$ cat config.mk
export PLATFORM = asap7
export DESIGN_NAME = instr_fetch_unit
export DESIGN_NICKNAME = d
export VERILOG_FILES = /design/src/rtl/instr_fetch_unit.sv
export SDC_FILE = /design/constraint.sdc
export NUM_CORES = 1
export LEC_CHECK = 0
export BUFFER_PORTS_ARGS = -buffer_cell BUFx2_ASAP7_75t_R
export CAP_MARGIN = 20
export CORE_MARGIN = 0.5
export CORE_UTILIZATION = 63
export CORNER = TC
export DETAILED_ROUTE_END_ITERATION = 8
export PLACE_DENSITY = 0.88
export SLEW_MARGIN = 15
export SYNTH_ARGS = -nofsm -noshare
export SYNTH_HDL_FRONTEND = slang
export SYNTH_SLANG_ARGS = --single-unit
$ cat constraint.sdc
# times in ps, capacitances in fF
create_clock -name CLK -period 710 [get_ports CLK]
set_clock_uncertainty 5 [all_clocks]
set_input_delay 71 -clock CLK [delete_from_list [all_inputs] [get_ports CLK]]
set_output_delay 71 -clock CLK [all_outputs]
set_load 2 [all_outputs]
$ cat src/rtl/instr_fetch_unit.sv
// rtl/instr_fetch_unit.sv - instruction fetch front end with prefetch FIFO and redirect flush
//
// Purpose:
//   Owns the PC and issues in-order requests to instruction memory, keeping the
//   number of in-flight requests plus buffered words within DEPTH. Returned words
//   are buffered with their PC and presented to the core with a valid/ready
//   handshake. A redirect restarts fetch at a new PC, flushes the buffer and
//   discards responses that are still in flight.
//
// Ports:
//   CLK, Reset          clock, synchronous active-high reset
//   imem_req/addr/gnt   request channel to instruction memory
//   imem_rvalid/rdata   in-order response channel
//   Instr/InstrPC       head-of-FIFO instruction and its PC (0 when empty)
//   instr_valid/ready   handshake to the core
//   redirect/_pc        one-cycle restart pulse and target PC
//
// Optional feature (macro IFU_PERF_CNT_EN):
//   stall_cycles        saturating count of RUN cycles with no instruction offered
//   flush_count         saturating count of redirect pulses

module instr_fetch_unit #(
    parameter int                DATA_W   = 32,
    parameter int                ADDR_W   = 32,
    parameter int                DEPTH    = 4,
    parameter logic [ADDR_W-1:0] RESET_PC = '0,
    parameter int                PC_STEP  = 4
) (
    input  logic              CLK,
    input  logic              Reset,
    output logic              imem_req,
    output logic [ADDR_W-1:0] imem_addr,
    input  logic              imem_gnt,
    input  logic              imem_rvalid,
    input  logic [DATA_W-1:0] imem_rdata,
    output logic [DATA_W-1:0] Instr,
    output logic [ADDR_W-1:0] InstrPC,
    output logic              instr_valid,
    input  logic              instr_ready,
    input  logic              redirect,
    input  logic [ADDR_W-1:0] redirect_pc
`ifdef IFU_PERF_CNT_EN
    ,
    output logic [31:0]       stall_cycles,
    output logic [31:0]       flush_count
`endif
);

    localparam int PW = $clog2(DEPTH);
    localparam int CW = PW + 1;
    localparam logic [CW:0]       DEPTH_W = (CW + 1)'(DEPTH);
    localparam logic [ADDR_W-1:0] STEP    = ADDR_W'(PC_STEP);

    typedef enum logic {
        RUN   = 1'b0,
        FLUSH = 1'b1
    } state_t;

    state_t            state;
    logic [ADDR_W-1:0] fetch_pc;

    // Prefetch FIFO of {PC, word}
    logic [ADDR_W-1:0] pc_mem   [DEPTH];
    logic [DATA_W-1:0] word_mem [DEPTH];
    logic [PW-1:0]     wr_ptr;
    logic [PW-1:0]     rd_ptr;
    logic [CW-1:0]     count;

    // PC of every accepted request, popped by every response (kept or dropped)
    logic [ADDR_W-1:0] tag_mem  [DEPTH];
    logic [PW-1:0]     tag_wr;
    logic [PW-1:0]     tag_rd;

    logic [CW-1:0]     pend;
    logic [CW-1:0]     drop;

    logic credit_ok;
    logic accept;
    logic resp;
    logic push;
    logic pop;

    // Credit counts both buffered words and in-flight requests, so a response
    // always has a FIFO slot waiting for it.
    assign credit_ok   = ({1'b0, count} + {1'b0, pend}) < DEPTH_W;
    assign imem_req    = !Reset && !redirect && (state == RUN) && credit_ok;
    assign imem_addr   = fetch_pc;
    assign instr_valid = !Reset && (state == RUN) && (count != '0);
    assign Instr       = (count != '0) ? word_mem[rd_ptr] : '0;
    assign InstrPC     = (count != '0) ? pc_mem[rd_ptr]   : '0;

    assign accept = imem_req && imem_gnt;
    assign resp   = !Reset && imem_rvalid && (pend != '0);
    // A response in the redirect cycle belongs to the old stream and is dropped.
    assign push   = resp && (state == RUN) && !redirect && (drop == '0);
    assign pop    = instr_valid && instr_ready;

    // Storage arrays need no reset; occupancy is tracked by the pointers.
    always_ff @(posedge CLK) begin
        if (accept) begin
            tag_mem[tag_wr] <= fetch_pc;
        end
        if (push) begin
            pc_mem[wr_ptr]   <= tag_mem[tag_rd];
            word_mem[wr_ptr] <= imem_rdata;
        end
    end

    always_ff @(posedge CLK) begin
        if (Reset) begin
            state    <= RUN;
            fetch_pc <= RESET_PC;
            wr_ptr   <= '0;
            rd_ptr   <= '0;
            count    <= '0;
            tag_wr   <= '0;
            tag_rd   <= '0;
            pend     <= '0;
            drop     <= '0;
        end else begin
            if (redirect) begin
                fetch_pc <= redirect_pc;
            end else if (accept) begin
                fetch_pc <= fetch_pc + STEP;
            end

            if (accept) begin
                tag_wr <= tag_wr + PW'(1);
            end
            if (resp) begin
                tag_rd <= tag_rd + PW'(1);
            end
            pend <= pend + CW'(accept) - CW'(resp);

            case (state)
                RUN: begin
                    if (redirect) begin
                        count  <= '0;
                        wr_ptr <= '0;
                        rd_ptr <= '0;
                        drop   <= pend - CW'(resp);
                        state  <= (pend != CW'(resp)) ? FLUSH : RUN;
                    end else begin
                        if (push) begin
                            wr_ptr <= wr_ptr + PW'(1);
                        end
                        if (pop) begin
                            rd_ptr <= rd_ptr + PW'(1);
                        end
                        count <= count + CW'(push) - CW'(pop);
                    end
                end
                FLUSH: begin
                    // No requests are issued here, so a redirect only moves fetch_pc.
                    if (drop == '0) begin
                        state <= RUN;
                    end else if (resp) begin
                        drop <= drop - CW'(1);
                        if (drop == CW'(1)) begin
                            state <= RUN;
                        end
                    end
                end
                default: state <= RUN;
            endcase
        end
    end

`ifdef IFU_PERF_CNT_EN
    always_ff @(posedge CLK) begin
        if (Reset) begin
            stall_cycles <= '0;
            flush_count  <= '0;
        end else begin
            if ((state == RUN) && !instr_valid && (stall_cycles != '1)) begin
                stall_cycles <= stall_cycles + 32'd1;
            end
            if (redirect && (flush_count != '1)) begin
                flush_count <= flush_count + 32'd1;
            end
        end
    end
`else
    // Counters absent in this build.
`endif

endmodule

# Word level (Yosys, flattened, before mapping)
# Memory sizes are Yosys's and may differ from the RTL's. A register that Yosys moved wholly into a read port is not among the register bits.
# Index checks and enable logic that the tools add are counted.
[classes] reduce_logical=23 muxes=29 add_sub_neg=12 n_eq_ne=5 bitwise_logic=1 magnitude_cmp=1
[ops] op="$mux 32" n=4
[ops] op="$add 32x3->32 const B" n=1
[ops] op="$mux 2" n=10
[ops] op="$logic_and 1x1->1" n=12
[ops] op="$mux 3" n=4
[ops] op="$mux 1" n=9
[ops] op="$sub 3x1->3" n=3
[ops] op="$add 2x1->2 const B" n=4
[ops] op="$add 3x1->3" n=2
[ops] op="$pmux 3 s2" n=1
[ops] op="$reduce_bool 2->1" n=3
[ops] op="$reduce_bool 3->1" n=2
[ops] op="$add 3x3->4" n=1
[ops] op="$lt 4x3->1 const B" n=1
[ops] op="$ne 2x2->1 const B" n=2
[ops] op="$reduce_and 2->1" n=2
[ops] op="$eq 3x1->1 const B" n=1
[ops] op="$logic_not 3->1" n=1
[ops] op="$ne 3x1->1" n=1
[ops] op="$reduce_and 3->1" n=1
[ops] op="$sub 3x1->3 const B" n=1
[ops] op="$logic_not 1->1" n=2
[ops] op="$ne 2x1->1 const B" n=1
[ops] op="$pmux 1 s2" n=1
[ops] op="$not 1->1" n=1
[totals] ff_bits=50 input_bits=70 elab_cells=83 mem_count=3 mem_bits_rw=384 output_inout_bits=98
[memory_table] name="pc_mem" words=4 word_bits=32 read_ports=1 rd_clocked_by_memory_dff=1 write_ports=1 line_no="63" text="logic [ADDR_W-1:0] pc_mem [DEPTH];"
[memory_table] name="tag_mem" words=4 word_bits=32 read_ports=1 rd_clocked_by_memory_dff=1 write_ports=1 line_no="70" text="logic [ADDR_W-1:0] tag_mem [DEPTH];"
[memory_table] name="word_mem" words=4 word_bits=32 read_ports=1 rd_clocked_by_memory_dff=1 write_ports=1 line_no="64" text="logic [DATA_W-1:0] word_mem [DEPTH];"

# Longest topological paths before layout
# Gate-level depths: netlist of the first run.
[logic_depth] depth_word=9 ltp_mapped=12

# Least setup slack after synthesis of the first run
# OpenSTA, ideal clock, no wires.
[synth_timing] kind="register to register" start="reg pend[1]" end="reg count[2]" setup_slack_ps=346.8 arrival_time_ps=340.3 path_stages_with_launch=11 path_buffers=0 setup_time_ps=17.9 t_required_ps=687.1 cell_sequence="DFFHQNx1 > AND3x1 > NOR3x1 > NAND2x1 > AND2x2 > OAI21x1 > FAx1 > XOR2x2 > OA21x2 > NOR2x1 > OA21x2"
[synth_between] elab_chain_cells=8
[synth_rtl] element="start: declaration" line_no="74" text="logic [CW-1:0] pend;"
[synth_rtl] element="start signal: assignment" line_no="133" text="pend <= pend + CW'(accept) - CW'(resp);"
[synth_rtl] element="$reduce_bool 3->1" line_no="93" text="assign resp = !Reset && imem_rvalid && (pend != '0);"
[synth_rtl] element="$logic_and 1x1->1" line_no="93"
[synth_rtl] element="$logic_and 1x1->1 (3 in series)" line_no="95" text="assign push = resp && (state == RUN) && !redirect && (drop == '0);"
[synth_rtl] element="$add 3x1->3" line_no="150" text="count <= count + CW'(push) - CW'(pop);"
[synth_rtl] element="$sub 3x1->3" line_no="150"
[synth_rtl] element="$mux 3" line_no="137" text="if (redirect) begin"
[synth_rtl] element="end signal: assignment" line_no="150"
[synth_rtl] element="end: declaration" line_no="67" text="logic [CW-1:0] count;"
# Every way passes these cells.
# A chain may end at the register's enable or synchronous reset.

==> impl_metrics.tcl, run 1 <==
set metrics [dict create \
    period_needed_ps 546.3 \
    grt_pass1_wl_microns 9024 \
    initial_core_util_pct 63.61 \
    cts_tree "done" \
    slew_headroom_pct 17.36 \
    die_w_microns 22.76 \
    cap_viol_max_count 0 \
    multi_input_area_sq_um 146.0 \
    setup_viol 0 \
    reg2reg_depth 6 \
    fmax_mhz 1830 \
    vias 20540 \
    avgViaCountPerCell 7.821 \
    netlist_top_cells_area "DFFHQNx1, OA21x2, NAND2x1, OA211x2, AO21x1" \
    ant_nets 0 \
    grt_usage_pct 13.02 \
    hold_violations 0 \
    final_cells 2626 \
    crit_required_ps 634 \
    io_buffers 167 \
    fillers 2196 \
    syn_nets 2445 \
    drt_iter0_markers 499 \
    gp_congestion 0.5577 \
    worstMarginPinSlew_ps 264.5 \
    grt_pass1_vias 18400 \
    wirelength_m2_microns 2165 \
    wl_per_cell_microns 2.167 \
    drc 0 \
    rsz0062_at_grt "false" \
    dp_hpwl_microns 3585 \
    avgSynthCellArea_sq_um 0.1257 \
    finalMaxSlewViolations 0 \
    ys_types 38 \
    worst-setup-path-type "flip-flop to output port" \
    clock_path_buffers 3 \
    min_period_over_period_pct 76.95 \
    syn_to_final_growth_pct 7.298 \
    core_sq_um 468.9 \
    wl_m4_microns 636 \
    yosysTopAreaCellShare_pct 42.82 \
    drt-pass1-iter-count 4 \
    cts_buffers 24 \
    synthCells 2373 \
    die-area_sq_um 518.0 \
    ioPinCount 168 \
    ctsRootBufferMaster "BUFx8" \
    dpl.cell_count 2542 \
    yosysSeqAreaShare_pct 42.82 \
    grt_max_degree 257 \
    overflow 0 \
    insertion_delay_ps 99 \
    whs_path_depth 3 \
    ir_drop_mv 4.890 \
    n_antenna_cell 0 \
    layout_common_cells "DFFHQNx1, NAND2x1, OA21x2, INVx1, AO21x1" \
    die_y_microns 22.76 \
    placementRows 80 \
    arrival_ps 470 \
    ctsHtreeMaxLevel 1 \
    run_status "complete, no violations" \
    post-cts-setup-buffers 0 \
    p_per_area_mw_per_mm2 6778 \
    yosys_register_bits 438 \
    cts.sinks 438 \
    power_leakage_nw 325.3 \
    drive_above_1_share_pct 38.48 \
    yosys_warnings 1 \
    cp-end-kind "output port" \
    cts_hold_buf 38 \
    layout_commonest_cell "DFFHQNx1" \
    drt-total-wl_microns 5691 \
    cts_resized 0 \
    cts.clk_slew.worst_paths_ps 24 \
    startpoint_type "flip-flop" \
    netlist_area_sq_um 298.3 \
    hp-class "input pin to flip-flop" \
    m3_length_microns 2770 \
    seq_area_sq_um 127.8 \
    cp_max_fo 127 \
    nNetsFinal 2520 \
    synth_largest_area_cell "DFFHQNx1" \
    worst_hold_slack_ps 4.030 \
    fin_setup_tns_ps 0 \
]
final timing paths:
kind	start	slack, ps	to
setup / recovery	flip-flop	164	InstrPC[3]
hold / removal	redirect_pc[27]	4	imem_addr[27]
setup reg to reg	state	249	tag_mem[2][13]
hold reg to reg	word_mem[2][3]	60	word_mem[2][3]
Yosys cell counts, drive strengths merged:
cell type	number
AND2	62
AND3	56
AND4	4
AND5	7
AO21	212
AO22	10
AO32	15
AOI21	5
AOI211	5
BUF	182
DFFHQN	438
FA	2
INV	244
MAJ	2
NAND2	370
NAND3	1
NOR2	114
NOR3	1
OA21	346
OA211	167
OA222	1
OAI21	8
OAI22	1
OR2	70
OR3	21
OR4	13
OR5	4
XNOR2	10
XOR2	2
power by group:
| part | internal, W | total (W) | switching, W |
|---|---|---|---|
| combinational | 0.000303 | 0.000510 | 0.000207 |
| clock | 0.000353 | 0.000611 | 0.000259 |
| sequential | 0.000952 | 0.00105 | 0.0000955 |
critical path, cell delays in order (launching register included):
cell      delay, ps
DFFHQNx3         74
BUFx24           35
BUFx24           39
BUFx24           44
OA211x2          69
OA21x2           27
BUFx2            23
registers in the layout, summed over array words and instances, names as in the netlist, named ones only:
| signal | count |
|---|---|
| state | 1 |
| rd_ptr | 2 |
| imem_addr | 32 |
| pend | 3 |
| word_mem | 128 |
| drop | 3 |
| tag_rd | 2 |
| tag_mem | 128 |
| wr_ptr | 2 |
| tag_wr | 2 |
| count | 3 |
| pc_mem | 128 |
layer usage:
metal	global-route usage (%)	part of all wire (%)	up-vias
M7	0	0	-
M6	0	0	0
M5	1.941	2.1	0
M4	1.962	11	119
M3	26.56	49	1300
M2	32.99	38	11130
M1	-	-	7990
cell families after synthesis:
logic type | share of synthesized area [%]
compound gates | 26.54
xor+xnor | 0.6452
fa+ha+maj | 0.2249
buf+inv | 8.217
flops | 42.82
simple gates | 21.55
area by class of cell:
cell class,instances,area share [%]
multi-input combinational,1509,45.63
sequential,438,39.93
timing repair buffer,231,5.818
clock buffer,40,3.640
inverter,244,3.348
tap,160,1.458
clock inverter,4,0.1777
stage by stage:
stage                     utilization, %  power (W)  cell area [sq um]  worst slack, ps
after CTS                          68.07   0.002169              319.2            248.4
after floorplan                        -   0.001514              298.3            346.8
after global routing               68.26   0.002219              320.0            143.2
after global placement             64.87   0.001565              304.2            239.4
after detailed placement           64.87   0.001576              304.2            233.7
final                              68.26   0.002169              320.0            163.7
(Power assumes the default switching activity.)
==> inputs of run 2 (changes only) <==
--- a/config.mk
+++ b/config.mk
@@ -8,10 +8,10 @@
 export BUFFER_PORTS_ARGS = -buffer_cell BUFx2_ASAP7_75t_R
 export CAP_MARGIN = 20
 export CORE_MARGIN = 0.5
-export CORE_UTILIZATION = 63
+export CORE_UTILIZATION = 55
 export CORNER = TC
 export DETAILED_ROUTE_END_ITERATION = 8
-export PLACE_DENSITY = 0.88
+export PLACE_DENSITY = 0.82
 export SLEW_MARGIN = 15
 export SYNTH_ARGS = -nofsm -noshare
 export SYNTH_HDL_FRONTEND = slang
==> constraint.sdc (replaced) <==
# times in ps, capacitances in fF
create_clock -name CLK -period 460 [get_ports CLK]
set_clock_uncertainty 5 [all_clocks]
set_input_delay 46 -clock CLK [delete_from_list [all_inputs] [get_ports CLK]]
set_output_delay 46 -clock CLK [all_outputs]
set_load 2 [all_outputs]
==> run 2 against run 1 <==
Compared with the run above:
- cell count increased by 5.3%
- highest routed layer unchanged
- setup slack got worse by 140 ps
- critical endpoint is now InstrPC[12]
- total power increased by 52%
- largest power group unchanged
- combinational power increased by 59%
- hold slack got worse by 2.3 ps
- design area increased by 2.6%
- clock power increased by 42%
- largest cell class unchanged
- core utilization decreased by 7.4 points
- register-to-register slack got worse by 220 ps
- sequential power increased by 53%
==> impl_metrics.tcl, run 2 (synthesized netlist as in run 1, its figures left out) <==
set metrics [dict create \
    run_status "complete, no violations" \
    rr_endpoint "word_mem[0][28]" \
    overflow 0 \
    grt_pass1_wl_microns 9416 \
    gp_congestion 0.5530 \
    clkPwrFrac_pct 26.4 \
    hp-start "redirect_pc[31]" \
    multi_input_area_sq_um 146.0 \
    sw_frac_of_total_pct 26.52 \
    arrival_ps 384 \
    ctsRootBufferMaster "BUFx8" \
    dpl.cell_count 2569 \
    whs_path_depth 4 \
    cap_viol_max_count 0 \
    cts_tree "done" \
    rsz0062_at_grt "false" \
    ioPinCount 168 \
    reg2reg_from "pend[1]" \
    final_cells 2765 \
    ir_drop_mv 3.439 \
    grt_usage_pct 11.97 \
    startpoint_type "flip-flop" \
    clock_path_buffers 3 \
    fmax_mhz 2301 \
    top_regs "pc_mem (128), tag_mem (128), word_mem (128)" \
    cts.sinks 438 \
    period_needed_ps 434.5 \
    cts_buffers 24 \
    cts.clk_slew.worst_paths_ps 22 \
    utilization_pct 60.90 \
    dp_hpwl_microns 3698 \
    setup_viol 0 \
    wl_per_cell_microns 2.157 \
    nNetsFinal 2647 \
    rrSetupSlack_ps 33 \
    n_antenna_cell 0 \
    p_per_area_mw_per_mm2 10020 \
    drive_above_1_share_pct 41.53 \
    slew_headroom_pct 33.98 \
    worstMarginPinSlew_ps 211.3 \
    core_sq_um 539.2 \
    comb_power_share_pct 24.6 \
    cp-end-kind "output port" \
    die_y_microns 24.29 \
    io_buffers 167 \
    drt-pass1-iter-count 4 \
    placementRows 86 \
    die_w_microns 24.29 \
    layout_commonest_cell "DFFHQNx1" \
    vias 21020 \
    hp-class "input pin to flip-flop" \
    place_ws_ps 65.28 \
    avgViaCountPerCell 7.603 \
    min_to "imem_addr[31]" \
    min_period_over_period_pct 94.47 \
    seq_area_sq_um 127.8 \
    cp_max_fo 48 \
    fillers 2593 \
    grt_pass1_vias 19190 \
    layout_common_cells "DFFHQNx1, NAND2x1, OA21x2, BUFx2, INVx1" \
    hold_violations 0 \
    p_int_w 0.002419 \
    worst-setup-path-type "flip-flop to output port" \
    grt_max_degree 67 \
    netSwitchingPower_w 0.0008728 \
    syn_to_final_growth_pct 10.09 \
    finalPower_w 0.003292 \
    power_leakage_nw 333.1 \
    ant_nets 0 \
    reg2reg_depth 8 \
    power_frac_seq_pct 49.1 \
    insertion_delay_ps 97 \
    initial_core_util_pct 55.32 \
    finalMaxSlewViolations 0 \
    drt_iter0_markers 513 \
    post-cts-setup-buffers 0 \
    drc 0 \
    fin_ws_ps 25.46 \
    drt-total-wl_microns 5965 \
    die-area_sq_um 589.9 \
    fin_setup_tns_ps 0 \
    crit_required_ps 409 \
    ctsHtreeMaxLevel 1 \
]
[run 2: cell count changes in the layout (fill, tap and decap cells not counted)]
cell        delta
BUFx4f         -2
INVx3          +1
BUFx2        +116
BUFx6f        +14
BUFx24         -7
INVx5          +2
DFFHQNx2       +1
BUFx10         +3
DFFHQNx1       -1
INVx13         +1
CKINVDCx10     -1
[run 2: area by class of cell]
cell class	count	share of cell area [%]
clock buffer	37	3.050
clock inverter	7	0.2176
inverter	244	3.263
multi-input combinational	1509	44.48
sequential	438	38.92
tap	172	1.527
timing repair buffer	358	8.547
[run 2: worst max path at each step]
stage               from      endpoint  slack [ps]
3_3_place_gp     pend[1]  pc_mem[2][5]          74
5_1_grt        flip-flop    InstrPC[5]          13
3_5_place_dp     pend[1]  pc_mem[2][8]          65
4_1_cts        flip-flop   InstrPC[12]          26
6_report       flip-flop   InstrPC[12]          25
2_1_floorplan    pend[1]      count[2]          97
[run 2: routing by layer]
metal	up-vias	global-route usage, %	routed length (microns)
M7	-	0	0
M3	1246	24.27	2869
M4	135	2.450	653
M5	0	1.815	117
M2	11400	29.69	2326
M1	8243	-	-
M6	0	0	0
[run 2: worst max-delay path, stage by stage, from the launching register on]
cell	delay (ps)
DFFHQNx3	121
BUFx10	61
OA211x2	43
OA21x2	26
BUFx2	24
[run 2: power groups by stage]
| stage | registers [W] | logic [W] | clock network [W] |
|---|---|---|---|
| 5_1_grt | 0.00162 | 0.000848 | 0.000904 |
| 6_report | 0.00161 | 0.000809 | 0.000868 |
| 4_1_cts | 0.00162 | 0.000805 | 0.000872 |
| 2_1_floorplan | 0.00164 | 0.000695 | 0 |
| 3_5_place_dp | 0.00166 | 0.000778 | 0 |
| 3_3_place_gp | 0.00165 | 0.000765 | 0 |
[run 2: per-stage QoR]
stage / hold WS (ps) / area [sq um]
finish: 1.685 / 328.4
global route: 0.1207 / 328.4
CTS: 0.05060 / 328.2
detailed placement: 59.84 / 306.6
global placement: 59.85 / 306.6
floorplan: 49.20 / 298.3
[run 2: what timing repair did]
action | 4_1_cts | 5_1_grt
endpoints found under the hold margin | 160 | 3
hold buffers | 150 | 2
resized for setup | 0 | 0
setup endpoints to repair | 0 | 0
==> inputs of run 3 (changes only) <==
--- a/config.mk
+++ b/config.mk
@@ -5,7 +5,7 @@
 export SDC_FILE = /design/constraint.sdc
 export NUM_CORES = 1
 export LEC_CHECK = 0
-export BUFFER_PORTS_ARGS = -buffer_cell BUFx2_ASAP7_75t_R
+export BUFFER_PORTS_ARGS = -buffer_cell BUFx4_ASAP7_75t_R
 export CAP_MARGIN = 20
 export CORE_MARGIN = 0.5
 export CORE_UTILIZATION = 55
==> run 3 against run 2 <==
Compared with the run above:
- setup slack lost 14 ps
- critical path type unchanged
- total power shrank 0.81%
- hold slack lost 0.36 ps
- count of clock-buffer cells in the layout grew 2
- critical path depth is the same
- sequential cell count is the same
- critical endpoint is now InstrPC[4]
- clock power shrank 3.1%
- first-iteration DRC count shrank 14%
==> impl_metrics.tcl, run 3 (synthesized netlist as in run 1, its figures left out) <==
set metrics [dict create \
    run_status "complete, no violations" \
    wl_per_cell_microns 2.161 \
    insertion_delay_ps 98 \
    fin_setup_tns_ps 0 \
    min_period_over_period_pct 97.41 \
    io_buffers 167 \
    ir_drop_mv 3.427 \
    top_regs "pc_mem (128), tag_mem (128), word_mem (128)" \
    die_y_microns 24.29 \
    grt_usage_pct 11.75 \
    overflow 0 \
    cp_max_fo 46 \
    drt-pass1-iter-count 6 \
    ioPinCount 168 \
    fillers 2598 \
    grt_pass1_wl_microns 9241 \
    fin_ws_ps 11.91 \
    cts_tree "done" \
    cts_buffers 24 \
    worstMarginPinSlew_ps 201.9 \
    avgViaCountPerCell 7.631 \
    finalMaxSlewViolations 0 \
    startpoint_type "flip-flop" \
    vias 20720 \
    cpPeakStageDelay_ps 121 \
    dpl.cell_count 2565 \
    layout_commonest_cell "DFFHQNx1" \
    gp_congestion 0.5455 \
    cp-end-kind "output port" \
    fmax_mhz 2232 \
    wl_m4_microns 638 \
    crit_required_ps 409 \
    finalPower_w 0.003265 \
    core_sq_um 539.2 \
    m3_length_microns 2802 \
    cap_viol_max_count 0 \
    final_cells 2715 \
    clock_path_buffers 3 \
    p_int_w 0.002408 \
    drt-total-wl_microns 5867 \
    nNetsFinal 2599 \
    rsz0062_at_grt "false" \
    drc 0 \
    initial_core_util_pct 55.32 \
    slew_headroom_pct 36.92 \
    n_antenna_cell 0 \
    drive_above_1_share_pct 40.35 \
    cp_slowest_cell "DFFHQNx3" \
    die_w_microns 24.29 \
    netSwitchingPower_w 0.0008569 \
    multi_input_area_sq_um 146.0 \
    grt_pass1_vias 18700 \
    path_cells "BUFx6f -> OA211x2 -> OA21x2 -> BUFx4" \
    cts_resized 0 \
    ctsHtreeMaxLevel 1 \
    cts.sinks 438 \
    hold_violations 0 \
    ctsRootBufferMaster "BUFx8" \
    die-area_sq_um 589.9 \
    dp_hpwl_microns 3630 \
    power_frac_seq_pct 49.5 \
    period_needed_ps 448.1 \
    clkPwrFrac_pct 25.7 \
    sw_frac_of_total_pct 26.24 \
    worst-setup-path-type "flip-flop to output port" \
    ant_nets 0 \
    place_ws_ps 70.38 \
    syn_to_final_growth_pct 10.32 \
    layout_common_cells "DFFHQNx1, NAND2x1, OA21x2, INVx1, AO21x1" \
    comb_power_share_pct 24.8 \
    drt_iter0_markers 439 \
    p_per_area_mw_per_mm2 9922 \
    wirelength_m2_microns 2342 \
    power_leakage_nw 339.0 \
    hp-class "input pin to flip-flop" \
    cts.clk_slew.worst_paths_ps 19 \
    setup_viol 0 \
    arrival_ps 397 \
    placementRows 86 \
    seq_area_sq_um 127.8 \
    grt_max_degree 129 \
]
run 3: cell types whose count changed in the layout (fill, tap and decap cells not counted), moves of 2 or more:
cell and delta:
BUFx4 +167, BUFx3 +3, INVx3 -3, BUFx4f +2, INVx5 -2, BUFx6f -6
BUFx2 -210
run 3: power groups by stage:
stage / clock (W) / combinational [W] / sequential [W]
final: 0.000841 / 0.000808 / 0.00162
after detailed placement: 0 / 0.000785 / 0.00166
after floorplan: 0 / 0.000695 / 0.00164
after global routing: 0.000876 / 0.000848 / 0.00162
after CTS: 0.000845 / 0.000805 / 0.00162
after global placement: 0 / 0.000773 / 0.00165
run 3: stage by stage:
| step | util [%] | hold WS [ps] | cell area [sq um] |
|---|---|---|---|
| finish | 61.03 | 1.328 | 329.1 |
| floorplan | - | 49.20 | 298.3 |
| detailed placement | 57.61 | 60.00 | 310.6 |
| global route | 61.03 | 0.4102 | 329.1 |
| global placement | 57.61 | 59.80 | 310.6 |
| CTS | 60.99 | 0.007425 | 328.9 |
run 3: layout make-up:
class                      instances  share of cell area (%)
timing repair buffer             310                   8.786
multi-input combinational       1509                   44.38
clock buffer                      39                   3.004
clock inverter                     3                  0.2171
inverter                         244                   3.257
sequential                       438                   38.83
tap                              172                   1.524
run 3: critical path, delay by kind of cell (launching register included):
family / cells / cell delay (ps)
DFF: 1 / 121
AOI/OAI and AO/OA: 2 / 76
buffers and inverters: 2 / 85
run 3: timing repair:
action,CTS,global route
hold endpoints to repair,165,3
setup buffers,0,0
endpoints found under the setup margin,0,0
hold buffers,105,3
run 3: path summary, 6_finish.rpt:
kind | start | endpoint | slack (ps) | cells after the start
max | flip-flop | InstrPC[4] | 12 | 4
min | imem_rdata[18] | word_mem[2][18] | 1 | 4
max reg2reg | pend[1] | word_mem[2][17] | 57 | 6
min reg2reg | rd_ptr[1] | flip-flop | 58 | 2
run 3: routing by layer:
| layer | track usage, % | share of wire, % |
|---|---|---|
| M3 | 23.80 | 48 |
| M4 | 2.312 | 11 |
| M5 | 1.363 | 1.4 |
| M7 | 0 | 0 |
| M2 | 29.62 | 40 |
| M6 | 0 | 0 |
